===== config.mk =====
export PLATFORM = ihp-sg13g2
export DESIGN_NAME = thumb_imm_decoder
export DESIGN_NICKNAME = d
export VERILOG_FILES = /design/src/rtl/thumb_imm_decoder.sv
export SDC_FILE = /design/constraint.sdc
export NUM_CORES = 1
export LEC_CHECK = 0
export ABC_AREA = 1
export ABC_CLOCK_PERIOD_IN_PS = 1300
export BUFFER_PORTS_ARGS = -buffer_cell sg13g2_buf_2
export CAP_MARGIN = 15
export CORE_UTILIZATION = 56
export DETAILED_ROUTE_END_ITERATION = 10
export PLACE_DENSITY = 0.84
export RECOVER_POWER = 50
export SLEW_MARGIN = 20
export SYNTH_ARGS = -nofsm -noshare
export SYNTH_HDL_FRONTEND = slang
export SYNTH_SLANG_ARGS = --single-unit

===== constraint.sdc =====
create_clock -name clk_i -period 1.3 [get_ports clk_i]
set_input_delay 0.13 -clock clk_i [delete_from_list [all_inputs] [get_ports clk_i]]
set_output_delay 0.13 -clock clk_i [all_outputs]
set_load 0.05 [all_outputs]

===== src/rtl/thumb_imm_decoder.sv =====
// Thumb decode-stage immediate generator: 16-bit forms, BL pairs, prefix FSM.
// Optional Thumb-2 modified immediates: define IMM_GEN_T2_MODIFIED_IMM_EN.
module thumb_imm_decoder #(
    parameter int WORD_W      = 32,
    parameter bit ZERO_UNUSED = 1'b1
) (
    input  logic              clk_i,
    input  logic              rst_i,
    input  logic [15:0]       instr_i,
    input  logic              instr_valid_i,
    input  logic              stall_i,
    input  logic              flush_i,
    output logic [WORD_W-1:0] imm_o,
    output logic              imm_valid_o,
    output logic              wide_o,
    output logic              unsupported_o
);

    typedef enum logic {IDLE, WAIT_HW2} state_t;

    state_t            state, state_nx;
    logic [15:0]       prefix, prefix_nx;
    logic [WORD_W-1:0] imm_nx;
    logic              valid_nx, wide_nx, unsup_nx;

    logic [WORD_W-1:0] imm16;
    logic              has16;
    logic              is_prefix;

    logic [WORD_W-1:0] bl_imm;
    logic              is_bl;
    logic              bl_s, bl_i1, bl_i2;
    logic [24:0]       bl_raw;

    assign is_prefix = (instr_i[15:11] == 5'b11101) ||
                       (instr_i[15:11] == 5'b11110) ||
                       (instr_i[15:11] == 5'b11111);

    // 16-bit immediate extraction and scaling
    always_comb begin
        imm16 = '0;
        has16 = 1'b1;
        if (instr_i[15:11] == 5'b00011) begin
            imm16 = instr_i[10] ? WORD_W'(instr_i[8:6]) : '0;
        end else if (instr_i[15:13] == 3'b000) begin
            imm16 = WORD_W'(instr_i[10:6]);
        end else if (instr_i[15:13] == 3'b001) begin
            imm16 = WORD_W'(instr_i[7:0]);
        end else if (instr_i[15:11] == 5'b01001) begin
            imm16 = WORD_W'({instr_i[7:0], 2'b00});
        end else if (instr_i[15:12] == 4'b0110) begin
            imm16 = WORD_W'({instr_i[10:6], 2'b00});
        end else if (instr_i[15:12] == 4'b0111) begin
            imm16 = WORD_W'(instr_i[10:6]);
        end else if (instr_i[15:12] == 4'b1000) begin
            imm16 = WORD_W'({instr_i[10:6], 1'b0});
        end else if (instr_i[15:12] == 4'b1001 ||
                     instr_i[15:12] == 4'b1010) begin
            imm16 = WORD_W'({instr_i[7:0], 2'b00});
        end else if (instr_i[15:8] == 8'b1011_0000) begin
            imm16 = WORD_W'({instr_i[6:0], 2'b00});
        end else if (instr_i[15:12] == 4'b1101 &&
                     instr_i[11:9] != 3'b111) begin
            imm16 = WORD_W'($signed({instr_i[7:0], 1'b0}));
        end else if (instr_i[15:11] == 5'b11100) begin
            imm16 = WORD_W'($signed({instr_i[10:0], 1'b0}));
        end else begin
            has16 = 1'b0;
        end
    end

    // BL offset assembly from stored prefix and current suffix
    always_comb begin
        is_bl  = (prefix[15:11] == 5'b11110) &&
                 (instr_i[15:14] == 2'b11) && instr_i[12];
        bl_s   = prefix[10];
        bl_i1  = ~(instr_i[13] ^ bl_s);
        bl_i2  = ~(instr_i[11] ^ bl_s);
        bl_raw = {bl_s, bl_i1, bl_i2, prefix[9:0], instr_i[10:0], 1'b0};
        bl_imm = WORD_W'($signed(bl_raw));
    end

`ifdef IMM_GEN_T2_MODIFIED_IMM_EN
    logic [11:0] imm12;
    logic [31:0] t2_base;
    logic [4:0]  t2_rot;
    logic [31:0] t2_imm;
    logic        is_t2;

    // ThumbExpandImm of the 12-bit modified immediate
    always_comb begin
        is_t2   = (prefix[15:11] == 5'b11110) && !prefix[9] && !instr_i[15];
        imm12   = {prefix[10], instr_i[14:12], instr_i[7:0]};
        t2_base = {24'd0, 1'b1, imm12[6:0]};
        t2_rot  = imm12[11:7];
        t2_imm  = (t2_base >> t2_rot) | (t2_base << (6'd32 - {1'b0, t2_rot}));
        if (imm12[11:10] == 2'b00) begin
            case (imm12[9:8])
                2'b00:   t2_imm = {24'd0, imm12[7:0]};
                2'b01:   t2_imm = {8'd0, imm12[7:0], 8'd0, imm12[7:0]};
                2'b10:   t2_imm = {imm12[7:0], 8'd0, imm12[7:0], 8'd0};
                default: t2_imm = {4{imm12[7:0]}};
            endcase
        end
    end
`endif

    // Prefix FSM next state and next registered outputs
    always_comb begin
        state_nx  = state;
        prefix_nx = prefix;
        imm_nx    = imm_o;
        valid_nx  = 1'b0;
        wide_nx   = 1'b0;
        unsup_nx  = 1'b0;
        if (instr_valid_i) begin
            case (state)
                IDLE: begin
                    if (is_prefix) begin
                        prefix_nx = instr_i;
                        state_nx  = WAIT_HW2;
                    end else begin
                        valid_nx = 1'b1;
                        if (has16) begin
                            imm_nx = imm16;
                        end else if (ZERO_UNUSED) begin
                            imm_nx = '0;
                        end
                    end
                end
                default: begin
                    valid_nx  = 1'b1;
                    wide_nx   = 1'b1;
                    state_nx  = IDLE;
                    prefix_nx = '0;
                    if (is_bl) begin
                        imm_nx = bl_imm;
`ifdef IMM_GEN_T2_MODIFIED_IMM_EN
                    end else if (is_t2) begin
                        imm_nx = WORD_W'(t2_imm);
`endif
                    end else begin
                        imm_nx   = '0;
                        unsup_nx = 1'b1;
                    end
                end
            endcase
        end
    end

    // State and output registers: reset > flush > stall > accept
    always_ff @(posedge clk_i) begin
        if (rst_i) begin
            state         <= IDLE;
            prefix        <= '0;
            imm_o         <= '0;
            imm_valid_o   <= 1'b0;
            wide_o        <= 1'b0;
            unsupported_o <= 1'b0;
        end else if (flush_i) begin
            state         <= IDLE;
            prefix        <= '0;
            imm_valid_o   <= 1'b0;
            wide_o        <= 1'b0;
            unsupported_o <= 1'b0;
        end else if (!stall_i) begin
            state         <= state_nx;
            prefix        <= prefix_nx;
            imm_o         <= imm_nx;
            imm_valid_o   <= valid_nx;
            wide_o        <= wide_nx;
            unsupported_o <= unsup_nx;
        end
    end

endmodule


# ---- After elaboration in Yosys (flattened, before gate mapping)
# Cells that the tools add are included.
dict set report totals {
  output_inout_bits 35
  word_cells 81
  register_bits 52
  inputBits 21
}
dict set report op_classes {
  n_bitwise 6
  muxes 39
  n_reduce_logical 12
  eq_ne 18
}
# cell n
set op_table {}
lappend op_table {{$mux W32} 15}
lappend op_table {{$mux W16} 2}
lappend op_table {{$eq A5 B5 Y1 const B} 5}
lappend op_table {{$mux W1} 21}
lappend op_table {{$eq A4 B4 Y1 const B} 4}
lappend op_table {{$eq A4 B3 Y1 const B} 2}
lappend op_table {{$eq A8 B8 Y1 const B} 1}
lappend op_table {{$eq A5 B2 Y1 const B} 1}
lappend op_table {{$eq A5 B4 Y1 const B} 1}
lappend op_table {{$not A1 Y1} 4}
lappend op_table {{$reduce_and A4 Y1} 1}
lappend op_table {{$eq A3 B1 Y1 const B} 1}
lappend op_table {{$logic_and A1 B1 Y1} 3}
lappend op_table {{$logic_not A3 Y1} 1}
lappend op_table {{$logic_or A1 B1 Y1} 3}
lappend op_table {{$mux W3} 1}
lappend op_table {{$ne A3 B3 Y1 const B} 1}
lappend op_table {{$reduce_and A3 Y1} 1}
lappend op_table {{$eq A2 B2 Y1 const B} 1}
lappend op_table {{$ne A2 B2 Y1 const B} 1}
lappend op_table {{$reduce_and A2 Y1} 1}
lappend op_table {{$reduce_bool A2 Y1} 1}
lappend op_table {{$reduce_or A2 Y1} 1}
lappend op_table {{$xor A1 B1 Y1} 2}

# ---- Depth between registers and ports, before layout
# Gate-level depths: netlist of run 1.
dict set report logic_depth {
  word_depth 15
  ltp_mapped 10
  ltp_nobuf 10
}

# ---- Worst setup path before layout of run 1
# OpenSTA, ideal clock, no wires.
dict set report synth_path {
  path_kind {register to register}
  start {register state}
  end {register imm_o[11]}
  path_buffers 2
  synth_period_minus_slack_ns 0.906
  setup_slack_ns 0.394
  required_time_ns 1.177
  stages_incl_launch_ff 7
  setup_time_ns 0.123
  arrival_ns 0.784
  path_cell_list {dfrbpq_1 -> buf_2 -> nand3_1 -> inv_2 -> buf_4 -> nand2_2 -> a21oi_2}
}
dict set report synth_between {
  elab_chain_cells 2
  word_cells_on_any_way 3
  classes_between {eq/ne: 1; mux: 1; reduce/logical: 1}
}
# element line_no
set synth_lines {}
lappend synth_lines {{start, declared} 21} ;# state_t state, state_nx;
lappend synth_lines {{start signal, assigned} 167} ;# state <= state_nx;
lappend synth_lines {{$ne A2 B2 Y1 (no source line)} n/a}
lappend synth_lines {{$reduce_and A4 Y1 (no source line)} n/a}
lappend synth_lines {{end signal, assigned} 169} ;# imm_o <= imm_nx;
lappend synth_lines {{end, declared} 13} ;# output logic [WORD_W-1:0] imm_o,
# Several ways; a longest one is shown, not always the timed one.
# A chain may end at the register's enable or synchronous reset.

# ---- Worst setup path after layout of run 1
dict set report layout_path {
  start {register state}
  end {register imm_o[30]}
}
# The elaborated chain is that of the path after synthesis.

==> results_dict.tcl, run 1 <==
set metrics [dict create \
    finClkSkew_ps 5.56 \
    finalCritPeriodShare 0.876 \
    yosysTopAreaCellShare 0.472 \
    synth.area.top_cells "dfrbpq_1 47%, nand2_1 9.9%, a21oi_1 6.6%, o21ai_1 5.8%, nor2_1 4.0%" \
    clkLatencyLatePin_ps 230 \
    ctsResizeCount 0 \
    p_per_area_nw_per_um2 501 \
    hpwl_um 7850 \
    status "finished clean" \
    drtAntennaViolNets 0 \
    dr.pass1.iters 4 \
    vias 2486 \
    tightest_slew_ps 226 \
    io_pins 56 \
    worstSetupEndpointType "register" \
    dieArea_sq_um 16000 \
    worstPathMaxFanout 6 \
    ir_worst_vdd_uv 4470 \
    muxShareOfSynthArea 0 \
    synth-simple-area-share 0.268 \
    routed_wl_um 9640 \
    grtUsageTotal 0.0874 \
    synth_flop_cell "dfrbpq_1" \
    syn2layout_area_growth_pct 19.6 \
    antenna_found_initial 0 \
    p_leak_nw 160 \
    die_x_um 126 \
    maxCapViolations 0 \
    drive_gt1_frac 0.175 \
    synth-compound-area-share 0.188 \
    rows 23 \
    ys_ff_latch 45 \
    dp_slack_ps 85.5 \
    portBuffers 55 \
    tritoncts "built" \
    top_layer_used "Metal4" \
    maxSlewViolCount 0 \
    grt_pass1_wl_um 15800 \
    wl_metal3_um 4250 \
    path_class "reg -> reg" \
    syn_avg_cell_area_sq_um 14.4 \
    clock_path_buffers 2 \
    ys_warn_count 1 \
    overflow 0 \
    vias_per_cell 5.64 \
    fanout_violations 0 \
    die_height_um 126 \
    postCtsSetupBuffers 0 \
    synth_top_cell_by_area "dfrbpq_1" \
    core_area_sq_um 7890 \
    diodes 0 \
    initial_core_util 0.593 \
    drtIter0Drc 204 \
    crit_slowest_cell "dfrbpq_1" \
    drc 0 \
    route.metal4.wl_um 528 \
    hold_buffers 0 \
    crit_chain "inv_1 > buf_1 > nand4_1 > buf_2 > o21ai_1 > nor2_2 > buf_2 > a21oi_1" \
    tap-cell-count 0 \
    worstPathRequired_ps 1400 \
    ys_types 27 \
    timing.fmax_ghz 0.878 \
    post-synth-top-count-cell "nand2_1" \
    setup_viol 0 \
    min-delay-path-class "in -> reg" \
    wl_metal2_um 4860 \
    worst_slack_ps 161 \
    cp_num_buf_inv 4 \
    numCtsBuffers 9 \
    hold_viol 0 \
    routedWlPerCell_um 21.8 \
    root_buffer "buf_4" \
    path_delay_family "buffers and inverters" \
    rsz0062_at_grt "false" \
    worst_path_most_repeated_cell "buf_2" \
    synth_comb_area_leader "simple AND/OR/NAND/NOR gates" \
    grt_max_degree 9 \
    cts_max_level 3 \
    finalSetupTns_ps 0 \
    cp.arrival_ps 1240 \
    yosys-top-cells-count "64 x nand2_1, 45 x dfrbpq_1, 34 x a21oi_1" \
    yosysSeqAreaShare 0.472 \
    grt_pass1_vias 2552 \
    maxSlewHeadroom 0.910 \
    place.gp.congestion 0.507 \
    clkSlewWorstSetupHoldPaths_ps 50 \
    postSynthCellCount 324 \
    nNetsFinal 461 \
    cp-start-kind "register" \
    cpPeakStageDelay_ps 210 \
    synth.cell_area_sq_um 4670 \
    min_period_ps 1140 \
    synth_xor_area_frac 0.00621 \
    clkSinkCount 45 \
]
[layer usage]
metal / up-vias / global-route usage
Metal5: - / 0
Metal4: 0 / 0.00268
Metal3: 91 / 0.134
Metal2: 1096 / 0.225
Metal1: 1299 / -
[final cells by class]
| type | count | area, sq um |
|---|---|---|
| fillers | 425 | 2300 |
| clock buffers | 9 | 131 |
| inverters | 22 | 129 |
| tie cells | 45 | 327 |
| flip-flops and latches | 45 | 2200 |
| repair buffers | 79 | 628 |
| clock inverters | 3 | 16.3 |
| multi-input cells | 238 | 2160 |
[state kept, by name, indices dropped and copies added (netlist names)]
signal	count
imm_o	25
prefix	16
imm_valid_o	1
state	1
unsupported_o	1
wide_o	1
[metrics by stage]
stage	instance area [sq um]	util	cells	hold slack, ps	total power [mW]
5_1_grt	5590	0.709	441	103	2.90
3_3_place_gp	5490	0.697	427	288	2.27
3_5_place_dp	5490	0.697	427	291	2.27
6_report	5590	0.709	441	92.5	2.80
4_1_cts	5640	0.715	439	83.6	2.82
2_1_floorplan	4990	-	368	231	2.16
[path summary, 6_finish.rpt]
kind / startpoint / endpoint / slack, ps / cells after the start
max: state / imm_o[30] / 160 / 8
min: rst_i / state / 90 / 4
max reg2reg: state / imm_o[30] / 160 / 8
min reg2reg: prefix[4] / imm_o[16] / 300 / 2
[placed cells by master, fill, tap and decap left out, types with 5 or more instances in the layout]
cell	n
nand3_1	13
nand2_1	65
nor3_1	5
tiehi	45
nor2_2	8
nor2b_1	8
nor2_1	26
buf_1	52
nand2_2	16
o21ai_1	30
a22oi_1	13
buf_2	26
buf_4	10
inv_1	22
a21oi_1	34
a21oi_2	10
dfrbpq_1	45
[power by group]
part	switching (mW)	total, mW	internal (mW)
logic	0.230	0.311	0.0809
clock network	0.298	0.559	0.261
registers	0.0130	1.93	1.92
[cells by family (layout without fill, tap and decap cells)]
kind of cell    Yosys count  count (layout)
compound gates           88              88
xor+xnor                  2               2
buf+inv                  40             113
flops                    45              45
other cells               1              45
simple gates            148             148
[worst min-delay path, stage by stage]
cell	delay [ps]
buf_2	60
nor2_1	40
nand2_1	40
a21oi_1	30
Note: power is estimated with default switching activity, not from simulation.
==> run 2, diff against run 1 <==
--- a/config.mk
+++ b/config.mk
@@ -7,11 +7,12 @@
 export LEC_CHECK = 0
 export ABC_AREA = 1
 export ABC_CLOCK_PERIOD_IN_PS = 1300
-export BUFFER_PORTS_ARGS = -buffer_cell sg13g2_buf_2
+export BUFFER_PORTS_ARGS = -buffer_cell sg13g2_buf_4
 export CAP_MARGIN = 15
-export CORE_UTILIZATION = 56
+export CORE_UTILIZATION = 55
+export CTS_CLUSTER_SIZE = 8
 export DETAILED_ROUTE_END_ITERATION = 10
-export PLACE_DENSITY = 0.84
+export PLACE_DENSITY = 0.83
 export RECOVER_POWER = 50
 export SLEW_MARGIN = 20
 export SYNTH_ARGS = -nofsm -noshare
==> results_dict.tcl, run 2 (synthesis results as in run 1) <==
set metrics [dict create \
    tightest_slew_ps 234 \
    status "finished clean" \
    ir_worst_vdd_uv 6810 \
    crit_chain "inv_1 > nand2_1 > nand2_1 > nor2_2 > buf_2 > buf_1 > o21ai_1 > a21oi_1 > nor2_1" \
    reg_top3 "imm_o x25, prefix x16" \
    grt_max_degree 9 \
    root_buffer "buf_4" \
    min_to "wide_o" \
    p_per_area_nw_per_um2 495 \
    clkSinkCount 45 \
    numCtsBuffers 9 \
    maxSlewHeadroom 0.907 \
    drtAntennaViolNets 0 \
    maxCapViolations 0 \
    drive_gt1_frac 0.178 \
    route.metal4.wl_um 503 \
    instances_no_fill 437 \
    r2r-end "imm_o[0]" \
    final_cell_mix "65 x nand2_1, 47 x buf_1, 45 x dfrbpq_1, 45 x tiehi, 34 x a21oi_1" \
    path_delay_family "buffers and inverters" \
    drc 0 \
    fanout_violations 0 \
    timing.fmax_ghz 0.855 \
    dr.pass1.iters 4 \
    worst_path_most_repeated_cell "nand2_1" \
    place.gp.congestion 0.518 \
    min-delay-start "stall_i" \
    antenna_found_initial 0 \
    hpwl_um 8060 \
    timing.rr.start "state" \
    cpPeakStageDelay_ps 220 \
    setup_viol 0 \
    largest-register "imm_o" \
    clock_path_buffers 2 \
    grtUsageTotal 0.0891 \
    multi_input_area_sq_um 2160 \
    io_pins 56 \
    crit_slowest_cell "dfrbpq_1" \
    rows 24 \
    mostFrequentLayoutCell "nand2_1" \
    tritoncts "built" \
    diodes 0 \
    tap-cell-count 0 \
    die_x_um 127 \
    path_class "reg -> reg" \
    r2r_slack_ps 130 \
    finClkSkew_ps 5.46 \
    clkSlewWorstSetupHoldPaths_ps 50 \
    postCtsSetupBuffers 0 \
    worstPathMaxFanout 8 \
    routed_wl_um 9900 \
    finalCritPeriodShare 0.900 \
    min_period_ps 1170 \
    dp_cells 425 \
    fin_util 0.683 \
    die_height_um 127 \
    largest_reg_flops 25 \
    ff2ff_path_depth 9 \
    dieArea_sq_um 16200 \
    maxSlewViolCount 0 \
    overflow 0 \
    cp.arrival_ps 1280 \
    wl_metal2_um 5210 \
    p_leak_nw 187 \
    syn2layout_area_growth_pct 21.6 \
    hold_viol 0 \
    routedWlPerCell_um 22.7 \
    grt_pass1_wl_um 15900 \
    finalSetupTns_ps 0 \
    portBuffers 55 \
    cts_max_level 3 \
    core_area_sq_um 8320 \
    vias_per_cell 5.71 \
    holdPathStages 3 \
    worstSetupEndpointType "register" \
    ctsResizeCount 0 \
    nFillCells 447 \
    rsz0062_at_grt "false" \
    cp_num_buf_inv 3 \
    drtIter0Drc 201 \
    initial_core_util 0.562 \
    grt_pass1_vias 2507 \
    clkLatencyLatePin_ps 230 \
    cp-start-kind "register" \
    hold_buffers 0 \
    regArea_sq_um 2200 \
    vias 2494 \
    wl_metal3_um 4180 \
    min-delay-path-class "in -> reg" \
    worstPathRequired_ps 1410 \
    nNetsFinal 457 \
]
==> run 2: cell count changes in the layout (fill, tap and decap cells not counted), sizes merged <==
cell  delta
buf      -4
==> run 2: stage by stage <==
stage	setup slack (ps)	area (sq um)	hold slack [ps]	power, mW
6_report	130	5680	99.6	2.81
5_1_grt	42.3	5680	85.1	2.91
4_1_cts	179	5940	91.7	2.86
3_5_place_dp	126	5790	287	2.31
3_3_place_gp	177	5790	285	2.30
2_1_floorplan	394	4990	231	2.16
==> run 2: worst max-delay path by stage <==
stage                startpoint   endpoint  slack, ps  cells after the start
global route              state   imm_o[0]         40                      9
CTS                       state  imm_o[19]        180                      8
floorplan                 state  imm_o[11]        390                      6
finish                    state   imm_o[0]        130                      9
global placement    instr_i[13]  imm_o[17]        180                      9
detailed placement  instr_i[15]   imm_o[5]        130                     10
==> run 2: report_power, final <==
group,internal (mW),switching (mW)
sequential,1.92,0.0133
clock,0.261,0.296
combinational,0.0936,0.232
total,2.27,0.541
==> run 2: metal layers <==
metal / up-vias / GRT usage / part of all wire
Metal5: - / 0.000456 / 0.0014
Metal4: 2 / 0.00208 / 0.051
Metal3: 89 / 0.129 / 0.42
Metal2: 1119 / 0.239 / 0.53
Metal1: 1284 / - / -
==> run 2: cell type report <==
class                      count  area share
clock buffer                   9      0.0230
clock inverter                 3     0.00287
inverter                      22      0.0227
multi-input combinational    238       0.380
sequential                    45       0.388
tie                           45      0.0575
timing repair buffer          75       0.127
==> run 2: worst register-to-register path, stage delays in order (launching register included) <==
cell      delay [ps]
dfrbpq_1         220
inv_1             80
nand2_1           50
nand2_1           80
nor2_2           110
buf_2            130
buf_1            170
o21ai_1           80
a21oi_1           90
nor2_1            50
==> run 3, diff against run 2 <==
--- a/config.mk
+++ b/config.mk
@@ -5,7 +5,6 @@
 export SDC_FILE = /design/constraint.sdc
 export NUM_CORES = 1
 export LEC_CHECK = 0
-export ABC_AREA = 1
 export ABC_CLOCK_PERIOD_IN_PS = 1300
 export BUFFER_PORTS_ARGS = -buffer_cell sg13g2_buf_4
 export CAP_MARGIN = 15
==> results_dict.tcl, run 3 <==
set metrics [dict create \
    yosysSeqAreaShare 0.479 \
    routedWlPerCell_um 23.1 \
    reg_top3 "imm_o x25, prefix x16" \
    finalSetupTns_ps 0 \
    path_class "reg -> reg" \
    cp-start-kind "register" \
    maxCapViolations 0 \
    antenna_found_initial 0 \
    synth.cell_area_sq_um 4600 \
    hpwl_um 7870 \
    min_to "imm_o[0]" \
    timing.fmax_ghz 0.849 \
    mostFrequentLayoutCell "buf_1" \
    largest_reg_flops 25 \
    syn2layout_area_growth_pct 22.3 \
    p_leak_nw 172 \
    fin_area_sq_um 5630 \
    postCtsSetupBuffers 0 \
    maxSlewViolCount 0 \
    timing.rr.start "prefix[14]" \
    clkSlewWorstSetupHoldPaths_ps 40 \
    p_total_mw 2.84 \
    r2r_slack_ps 120 \
    cp.arrival_ps 1280 \
    dieArea_sq_um 16000 \
    worst_slack_ps 123 \
    rows 23 \
    grt_max_degree 9 \
    place.gp.congestion 0.502 \
    worstPathRequired_ps 1400 \
    hold_viol 0 \
    clkSinkCount 45 \
    fin_util 0.710 \
    worstPathMaxFanout 8 \
    ys_ff_latch 45 \
    postSynthCellCount 298 \
    root_buffer "buf_4" \
    drive_gt1_frac 0.105 \
    worstSetupEndpointType "register" \
    die_x_um 126 \
    ys_warn_count 1 \
    instances_no_fill 421 \
    dp_slack_ps 18.5 \
    clkLatencyLatePin_ps 240 \
    grt_pass1_vias 2532 \
    p_per_area_nw_per_um2 504 \
    syn_avg_cell_area_sq_um 15.4 \
    portBuffers 55 \
    dp_cells 409 \
    cts_max_level 3 \
    drc 0 \
    tightest_slew_ps 233 \
    clock_path_buffers 2 \
    ctsResizeCount 0 \
    overflow 0 \
    worst_hold_slack_ps 51.3 \
    die_height_um 126 \
    grt_pass1_wl_um 15500 \
    vias_per_cell 5.88 \
    drtAntennaViolNets 0 \
    status "finished clean" \
    tritoncts "built" \
    ff2ff_path_depth 7 \
    dr.pass1.iters 4 \
    io_pins 56 \
    yosys-top-cells-count "45 x dfrbpq_1, 44 x nor2_1, 34 x o21ai_1" \
    min-delay-start "rst_i" \
    r2r-end "imm_o[21]" \
    final_cell_mix "72 x buf_1, 45 x nor2_1, 45 x dfrbpq_1, 45 x tiehi, 34 x o21ai_1" \
    ir_worst_vdd_uv 3950 \
    finClkSkew_ps 7.71 \
    post-synth-top-count-cell "dfrbpq_1" \
    tap-cell-count 0 \
    numCtsBuffers 9 \
    largest-register "imm_o" \
    routed_wl_um 9730 \
    initial_core_util 0.581 \
    fanout_violations 0 \
    ys_types 33 \
    synth_top_cell_by_area "dfrbpq_1" \
    grtUsageTotal 0.0869 \
    synth_flop_cell "dfrbpq_1" \
    holdPathStages 2 \
    diodes 0 \
    setup_viol 0 \
    yosysTopAreaCellShare 0.479 \
    drtIter0Drc 115 \
    hold_buffers 0 \
    synth.area.top_cells "dfrbpq_1 48%, nor2_1 6.9%, o21ai_1 6.7%, a21oi_1 5.7%, a22oi_1 5.7%" \
    min-delay-path-class "in -> reg" \
    vias 2477 \
    nNetsFinal 441 \
    finalCritPeriodShare 0.906 \
    core_area_sq_um 7930 \
    dpl-instance-area_sq_um 5730 \
    rsz0062_at_grt "false" \
    maxSlewHeadroom 0.907 \
    min_period_ps 1180 \
]
-- run 3: changes by cell type in the layout (fill, tap and decap cells not counted), sizes merged, moves of 5 or more --
cell    before  now
nor2        34   46
nand2       81   15
a221oi       0    8
inv         25   10
a22oi       13   24
nand3       13    6
and2         1    6
a21oi       44   31
buf         84  109
-- run 3: final cells by class --
| cell class | instances | area, sq um |
|---|---|---|
| tie | 45 | 327 |
| inverter | 7 | 39.9 |
| timing repair buffer | 100 | 891 |
| fill | 388 | 2300 |
| multi-input combinational | 212 | 2020 |
| clock buffer | 9 | 131 |
| sequential | 45 | 2200 |
| clock inverter | 3 | 16.3 |
-- run 3: routing by layer --
metal / track usage / wire [um] / part of all wire / vias up
Metal3: 0.143 / 4490 / 0.46 / 78
Metal5: 0 / 15 / 0.0015 / -
Metal1: - / - / - / 1288
Metal2: 0.212 / 4650 / 0.48 / 1109
Metal4: 0.00119 / 577 / 0.059 / 2
-- run 3: worst max path at each step --
stage	to	depth (start not counted)	startpoint	slack [ps]
after global routing	imm_o[21]	7	prefix[15]	3
after detailed placement	imm_o[21]	8	instr_i[14]	20
after global placement	imm_o[21]	8	instr_i[14]	50
after CTS	imm_o[21]	7	prefix[14]	110
final	imm_o[21]	7	prefix[14]	120
after floorplan	imm_o[13]	8	instr_i[12]	210
-- run 3: power by group --
part | internal, mW | total [mW] | switching [mW]
registers | 1.92 | 1.93 | 0.0120
logic | 0.112 | 0.347 | 0.235
clock network | 0.261 | 0.563 | 0.302
-- run 3: critical path: stages (launching register included) --
cell and delay (ps):
dfrbpq_1 190, nand3_1 100, nor4_1 150, buf_1 140, and2_1 150, buf_2 150
a21oi_1 90, nor2_1 80
-- run 3: cell families (layout without fill, tap and decap cells) --
logic type / count (synthesis) / count (layout) / synth area share
mux: 4 / 4 / 0.0158
flops: 45 / 45 / 0.479
xor+xnor: 3 / 3 / 0.00946
simple gates: 107 / 107 / 0.199
compound gates: 98 / 98 / 0.215
other cells: 1 / 45 / 0.00158
buf+inv: 40 / 119 / 0.0800
